File: src/rtl/voice_match_scorer_if.sv
// ---------------------------------------------------------------------------
// voice_match_scorer_if
//   Bundles the handshake and data signals between the RAM/dictionary read
//   sequencer (master) and voice_match_scorer (slave).
//   master drives : start, in_valid, ram_data, dir_data, score_ready
//   slave  drives : in_ready, score, score_valid, busy
//   ram_data / dir_data pack lane i into bits [8i+7:8i].
// ---------------------------------------------------------------------------
interface voice_match_scorer_if #(
  parameter int LANES = 4,
  parameter int WORDS = 256
);
  localparam int SW = $clog2(LANES * WORDS + 1);

  logic                 start;
  logic                 in_valid;
  logic                 in_ready;
  logic [8*LANES-1:0]   ram_data;
  logic [8*LANES-1:0]   dir_data;
  logic [SW-1:0]        score;
  logic                 score_valid;
  logic                 score_ready;
  logic                 busy;

  modport master (
    output start, in_valid, ram_data, dir_data, score_ready,
    input  in_ready, score, score_valid, busy
  );

  modport slave (
    input  start, in_valid, ram_data, dir_data, score_ready,
    output in_ready, score, score_valid, busy
  );
endinterface

File: src/rtl/voice_match_scorer.sv
// ---------------------------------------------------------------------------
// voice_match_scorer
//   Streams a frame of WORDS sample words against a dictionary template and
//   counts byte lanes whose absolute difference is <= THRESH. The frame score
//   is presented through a valid/ready handshake.
//
//   Ports:
//     clk  - system clock
//     rst  - asynchronous active-high reset
//     bus  - voice_match_scorer_if.slave (start, in_valid/in_ready,
//            ram_data, dir_data, score/score_valid/score_ready, busy)
//
//   Build option:
//     VOICE_SIGNED_SAMPLES_EN - when defined, lane bytes are signed
//     two's-complement samples; otherwise unsigned.
//
//   Pipeline: stage 1 registers per-lane match bits, stage 2 adds their
//   popcount into the accumulator. score_valid rises two edges after the
//   final beat is accepted.
// ---------------------------------------------------------------------------
module voice_match_scorer #(
  parameter int LANES  = 4,
  parameter int WORDS  = 256,
  parameter int THRESH = 15
) (
  input logic                 clk,
  input logic                 rst,
  voice_match_scorer_if.slave bus
);

  localparam int SW = $clog2(LANES * WORDS + 1);
  localparam int CW = (WORDS > 1) ? $clog2(WORDS) : 1;
  localparam int PW = $clog2(LANES + 1);

  localparam logic [1:0] S_IDLE  = 2'd0;
  localparam logic [1:0] S_RUN   = 2'd1;
  localparam logic [1:0] S_DRAIN = 2'd2;
  localparam logic [1:0] S_DONE  = 2'd3;

  logic [1:0]       state_q, state_d;
  logic [CW-1:0]    cnt_q, cnt_d;
  logic [LANES-1:0] match_q, match_d;
  logic             s1_valid_q, s1_valid_d;
  logic [SW-1:0]    acc_q, acc_d;

  logic             accept;
  logic [LANES-1:0] lane_match;
  logic [PW-1:0]    popcnt;

  assign accept = (state_q == S_RUN) && bus.in_valid;

  // Both builds subtract in 9 bits; only the extension bit differs. The
  // 9-bit result covers -255..255 exactly, so no modular wrap can occur.
  always_comb begin
    logic [8:0] a9, b9, diff9, abs9;
    lane_match = '0;
    for (int unsigned i = 0; i < LANES; i++) begin
`ifdef VOICE_SIGNED_SAMPLES_EN
      a9 = {bus.ram_data[8*i+7], bus.ram_data[8*i +: 8]};
      b9 = {bus.dir_data[8*i+7], bus.dir_data[8*i +: 8]};
`else
      a9 = {1'b0, bus.ram_data[8*i +: 8]};
      b9 = {1'b0, bus.dir_data[8*i +: 8]};
`endif
      diff9 = a9 - b9;
      abs9  = diff9[8] ? (~diff9 + 9'd1) : diff9;
      lane_match[i] = (abs9 <= 9'(THRESH));
    end
  end

  always_comb begin
    popcnt = '0;
    for (int unsigned i = 0; i < LANES; i++) begin
      popcnt = popcnt + PW'(match_q[i]);
    end
  end

  always_comb begin
    state_d    = state_q;
    cnt_d      = cnt_q;
    match_d    = match_q;
    s1_valid_d = 1'b0;
    acc_d      = acc_q;

    if (accept) begin
      match_d    = lane_match;
      s1_valid_d = 1'b1;
    end

    if (s1_valid_q) begin
      acc_d = acc_q + SW'(popcnt);
    end

    case (state_q)
      S_IDLE: begin
        if (bus.start) begin
          acc_d   = '0;
          cnt_d   = '0;
          state_d = S_RUN;
        end
      end
      S_RUN: begin
        if (accept) begin
          cnt_d = cnt_q + CW'(1);
          if (cnt_q == CW'(WORDS - 1)) begin
            state_d = S_DRAIN;
          end
        end
      end
      // The final beat sits in stage 1 on the first DRAIN cycle; once it has
      // been accumulated the stage-1 valid is low and the score is complete.
      S_DRAIN: begin
        if (!s1_valid_q) begin
          state_d = S_DONE;
        end
      end
      S_DONE: begin
        if (bus.score_ready) begin
          state_d = S_IDLE;
        end
      end
      default: state_d = S_IDLE;
    endcase
  end

  always_ff @(posedge clk or posedge rst) begin
    if (rst) begin
      state_q    <= S_IDLE;
      cnt_q      <= '0;
      match_q    <= '0;
      s1_valid_q <= 1'b0;
      acc_q      <= '0;
    end else begin
      state_q    <= state_d;
      cnt_q      <= cnt_d;
      match_q    <= match_d;
      s1_valid_q <= s1_valid_d;
      acc_q      <= acc_d;
    end
  end

  assign bus.in_ready    = (state_q == S_RUN);
  assign bus.score_valid = (state_q == S_DONE);
  assign bus.busy        = (state_q != S_IDLE);
  assign bus.score       = acc_q;

endmodule
File: src/flat_wrapper.sv
// flat-port wrapper written by rule: the top's interface ports become plain ports
module voice_match_scorer_flat 
#(
  parameter int LANES  = 4,
  parameter int WORDS  = 256,
  parameter int THRESH = 15
)
  (clk, rst, bus_start, bus_in_valid, bus_ram_data, bus_dir_data, bus_score_ready, bus_in_ready, bus_score, bus_score_valid, bus_busy);
  voice_match_scorer_if #(.LANES(LANES), .WORDS(WORDS)) bus_i ();
  input logic clk;
  input logic rst;
  input wire logic [$bits(bus_i.start)-1:0] bus_start;
  input wire logic [$bits(bus_i.in_valid)-1:0] bus_in_valid;
  input wire logic [$bits(bus_i.ram_data)-1:0] bus_ram_data;
  input wire logic [$bits(bus_i.dir_data)-1:0] bus_dir_data;
  input wire logic [$bits(bus_i.score_ready)-1:0] bus_score_ready;
  output wire logic [$bits(bus_i.in_ready)-1:0] bus_in_ready;
  output wire logic [$bits(bus_i.score)-1:0] bus_score;
  output wire logic [$bits(bus_i.score_valid)-1:0] bus_score_valid;
  output wire logic [$bits(bus_i.busy)-1:0] bus_busy;
  assign bus_i.start = bus_start;
  assign bus_i.in_valid = bus_in_valid;
  assign bus_i.ram_data = bus_ram_data;
  assign bus_i.dir_data = bus_dir_data;
  assign bus_i.score_ready = bus_score_ready;
  assign bus_in_ready = bus_i.in_ready;
  assign bus_score = bus_i.score;
  assign bus_score_valid = bus_i.score_valid;
  assign bus_busy = bus_i.busy;
  voice_match_scorer #(.LANES(LANES), .WORDS(WORDS), .THRESH(THRESH)) u_core (.clk(clk), .rst(rst), .bus(bus_i));
endmodule
File: config.mk
export PLATFORM = asap7
export DESIGN_NAME = voice_match_scorer_flat
export DESIGN_NICKNAME = d
export VERILOG_FILES = /design/src/rtl/voice_match_scorer_if.sv /design/src/rtl/voice_match_scorer.sv /design/src/flat_wrapper.sv
export SDC_FILE = /design/constraint.sdc
export NUM_CORES = 1
export LEC_CHECK = 0
export BUFFER_PORTS_ARGS = -buffer_cell BUFx2_ASAP7_75t_R
export CORE_MARGIN = 1
export CORE_UTILIZATION = 35
export CORNER = WC
export CTS_BUF_LIST = BUFx4_ASAP7_75t_R BUFx8_ASAP7_75t_R BUFx16f_ASAP7_75t_R
export CTS_CLUSTER_DIAMETER = 30
export DETAILED_ROUTE_END_ITERATION = 6
export PLACE_DENSITY = 0.58
export RECOVER_POWER = 25
export REMOVE_ABC_BUFFERS = 1
export SLEW_MARGIN = 5
export SYNTH_ARGS = -nofsm -noshare
export SYNTH_HDL_FRONTEND = slang
export SYNTH_SLANG_ARGS = --single-unit
File: constraint.sdc
# times in ps, capacitances in fF
create_clock -name clk -period 1730 [get_ports clk]
set_input_delay 86.5 -clock clk [delete_from_list [all_inputs] [get_ports clk]]
set_output_delay 86.5 -clock clk [all_outputs]
set_load 3 [all_outputs]
==> impl_metrics.tcl <==
set metrics [dict create \
    grt_pass1_wl_mm 1.26 \
    cts.repair.resized 0 \
    cts_setup_buffers 0 \
    clkTransAtPathRegs_ps 40 \
    arrival_ps 745 \
    cts_sinks 26 \
    drt_pass1_iterations 3 \
    die_x_um 12.9 \
    synth_comb_area_leader "simple AND/OR/NAND/NOR gates" \
    cts_root_buf "BUFx4" \
    synthAdderAreaFrac_pct 7.30 \
    drt_first_iter_violations 57 \
    crit_required_ps 1782 \
    drcViolationCount 0 \
    fin_util_pct 43.6 \
    finalCriticalPeriod_ps 693 \
    rsz0062_at_grt "false" \
    seq_area_frac_synth_pct 23.5 \
    max_freq_mhz 1440 \
    dp_hpwl_um 663 \
    drv_cap 0 \
    fillerInstances 622 \
    ys_types 40 \
    cp_max_fo 6 \
    die_h_um 12.9 \
    outcome "completed" \
    drv_slew 0 \
    ctsHoldBuffers 0 \
    start_util_pct 35.6 \
    stdcell_count 522 \
    syn_to_final_growth_pct 22.5 \
    io_pins 83 \
    period_share_pct 40.0 \
    synthSimpleGateAreaFrac_pct 21.9 \
    core_um2 118 \
    vdd_drop_max_mv 0.695 \
    nets 518 \
    grtUsageTotal_pct 5.48 \
    postSynthAreaPerCell_um2 0.125 \
    ys.flop_type "DFFASRHQNx1" \
    layout_common_cells "83 x BUFx2, 63 x INVx1, 37 x XNOR2x2" \
    leakagePower_nw 499 \
    port_buffers 82 \
    hold_violations 0 \
    viasPerCell 6.13 \
    p_per_area_mw_per_mm2 1420 \
    syn_inst 336 \
    synth-async-reset-ratio_pct 100 \
    ant_nets 0 \
    diodes 0 \
    synth_warnings 1 \
    placementRows 40 \
    cts_tree "built" \
    final_common_cell "BUFx2" \
    dieArea_um2 168 \
    hold_class "input pin to register" \
    drive_gt1_share_pct 43.2 \
    skew_ps 4.33 \
    h-tree-depth 1 \
    vias 3202 \
    grt_pass1_vias 3251 \
    max-slew-margin-rel_pct 40.0 \
    crit_type "register to register" \
    syn_area_um2 41.9 \
    synth-xor-area-share_pct 17.6 \
    gp_congestion 0.508 \
    ys_ff_latch 26 \
    finalSetupViolations 0 \
    routed_wl_um 752 \
    overflow 0 \
    setup_tns_ps 0 \
    grt_max_degree 27 \
    clock_path_buffers 2 \
    placed_cells 518 \
    endpoint_kind "register" \
    wl_per_cell_um 1.44 \
    clock_latency_ps 77 \
    synth_compound_area_share_pct 21.6 \
    cts_buffers 3 \
    crit_path_start_kind "register" \
    tightest_slew_ps 192 \
]
-- worst paths after layout --
kind                                    from                   end  slack [ps]  cells after the start
min                          bus_score_ready     u_core.state_q[1]          25                      2
max                        u_core.match_q[1]  u_core.bus.score[10]        1037                     10
max in group asynchronous                rst     u_core.match_q[3]        1618                      3
min in group asynchronous                rst   u_core.bus.score[7]          69                      3
max reg2reg                u_core.match_q[1]  u_core.bus.score[10]        1037                     10
min reg2reg                  u_core.cnt_q[6]       u_core.cnt_q[6]          86                      1
-- report_power, final --
group          internal (mW)  switching (mW)
Combinational         0.0224          0.0214
Clock                0.00398         0.00409
Sequential            0.0153         0.00520
Total                 0.0416          0.0307
-- kinds of logic (layout without fill, tap and decap cells) --
group,Yosys count,after routing
flip-flops,26,26
buffers and inverters,70,151
adder cells (fa/ha/maj),20,20
AO/OA/AOI/OAI,76,76
XOR/XNOR,46,46
AND/OR/NAND/NOR,97,97
other,1,26
-- flip-flops by register name, summed over array words and instances, names as in the netlist --
signal,cells
u_core.bus.score,11
u_core.cnt_q,8
u_core.match_q,4
u_core.state_q,2
u_core.s1_valid_q,1
-- cells in the mapped netlist, drive strengths merged (5+ instances only) --
cell type   n  share of area [%]
AOI21       7                1.9
AND2       11                2.4
OR2         9                1.9
OA211       7                1.9
BUF         6                1.2
MAJ        14                4.4
OR3         8                1.7
NOR2        9                1.9
OAI21      11                3.1
AND4        8                1.9
OR4         7                1.8
AND3       16                3.3
FA          6                2.9
OA21        7                1.7
DFFASRHQN  26                 24
XOR2        8                3.1
AO221       6                2.1
AO21       22                4.6
XNOR2      38                 15
INV        64                6.7
OR5         5                1.4
NAND2      20                4.2
-- per-layer routing --
| metal | routed length, um | global-route usage (%) | part of all wire [%] |
|---|---|---|---|
| M6 | 0 | 0 | 0 |
| M5 | 30 | 1.29 | 4.0 |
| M7 | 0 | 0 | 0 |
| M3 | 365 | 11.7 | 49 |
| M2 | 279 | 11.2 | 37 |
| M4 | 76 | 2.44 | 10 |
-- final cells by class --
class	instances	area, um2	area share [%]
inverter	64	2.81	5.48
multi-input combinational	239	28.7	55.9
tap	80	2.33	4.54
tie	26	1.14	2.21
sequential	26	9.86	19.2
timing repair buffer	83	6.05	11.8
clock buffer	4	0.481	0.936
-- through the flow --
stage	setup WS, ps	power (mW)	area (um2)	hold slack [ps]
after global placement	1048	0.0650	50.9	86.4
after CTS	1036	0.0735	51.4	23.7
final	1037	0.0728	51.4	24.8
after floorplan	1063	0.0565	42.5	80.4
after detailed placement	1041	0.0655	50.9	86.1
after global routing	1020	0.0763	51.4	22.3
-- worst max-delay path, cell delays in order (launching register included) --
cell and delay (ps):
DFFASRHQNx1 120, FAx1 117, INVx2 29, OR4x2 43
OA21x2 45, MAJx2 42, AOI21x1 20, OR5x2 105
OR5x1 90, XNOR2x1 25, AND2x4 30
No activity file was read; power rests on OpenSTA's default activity.
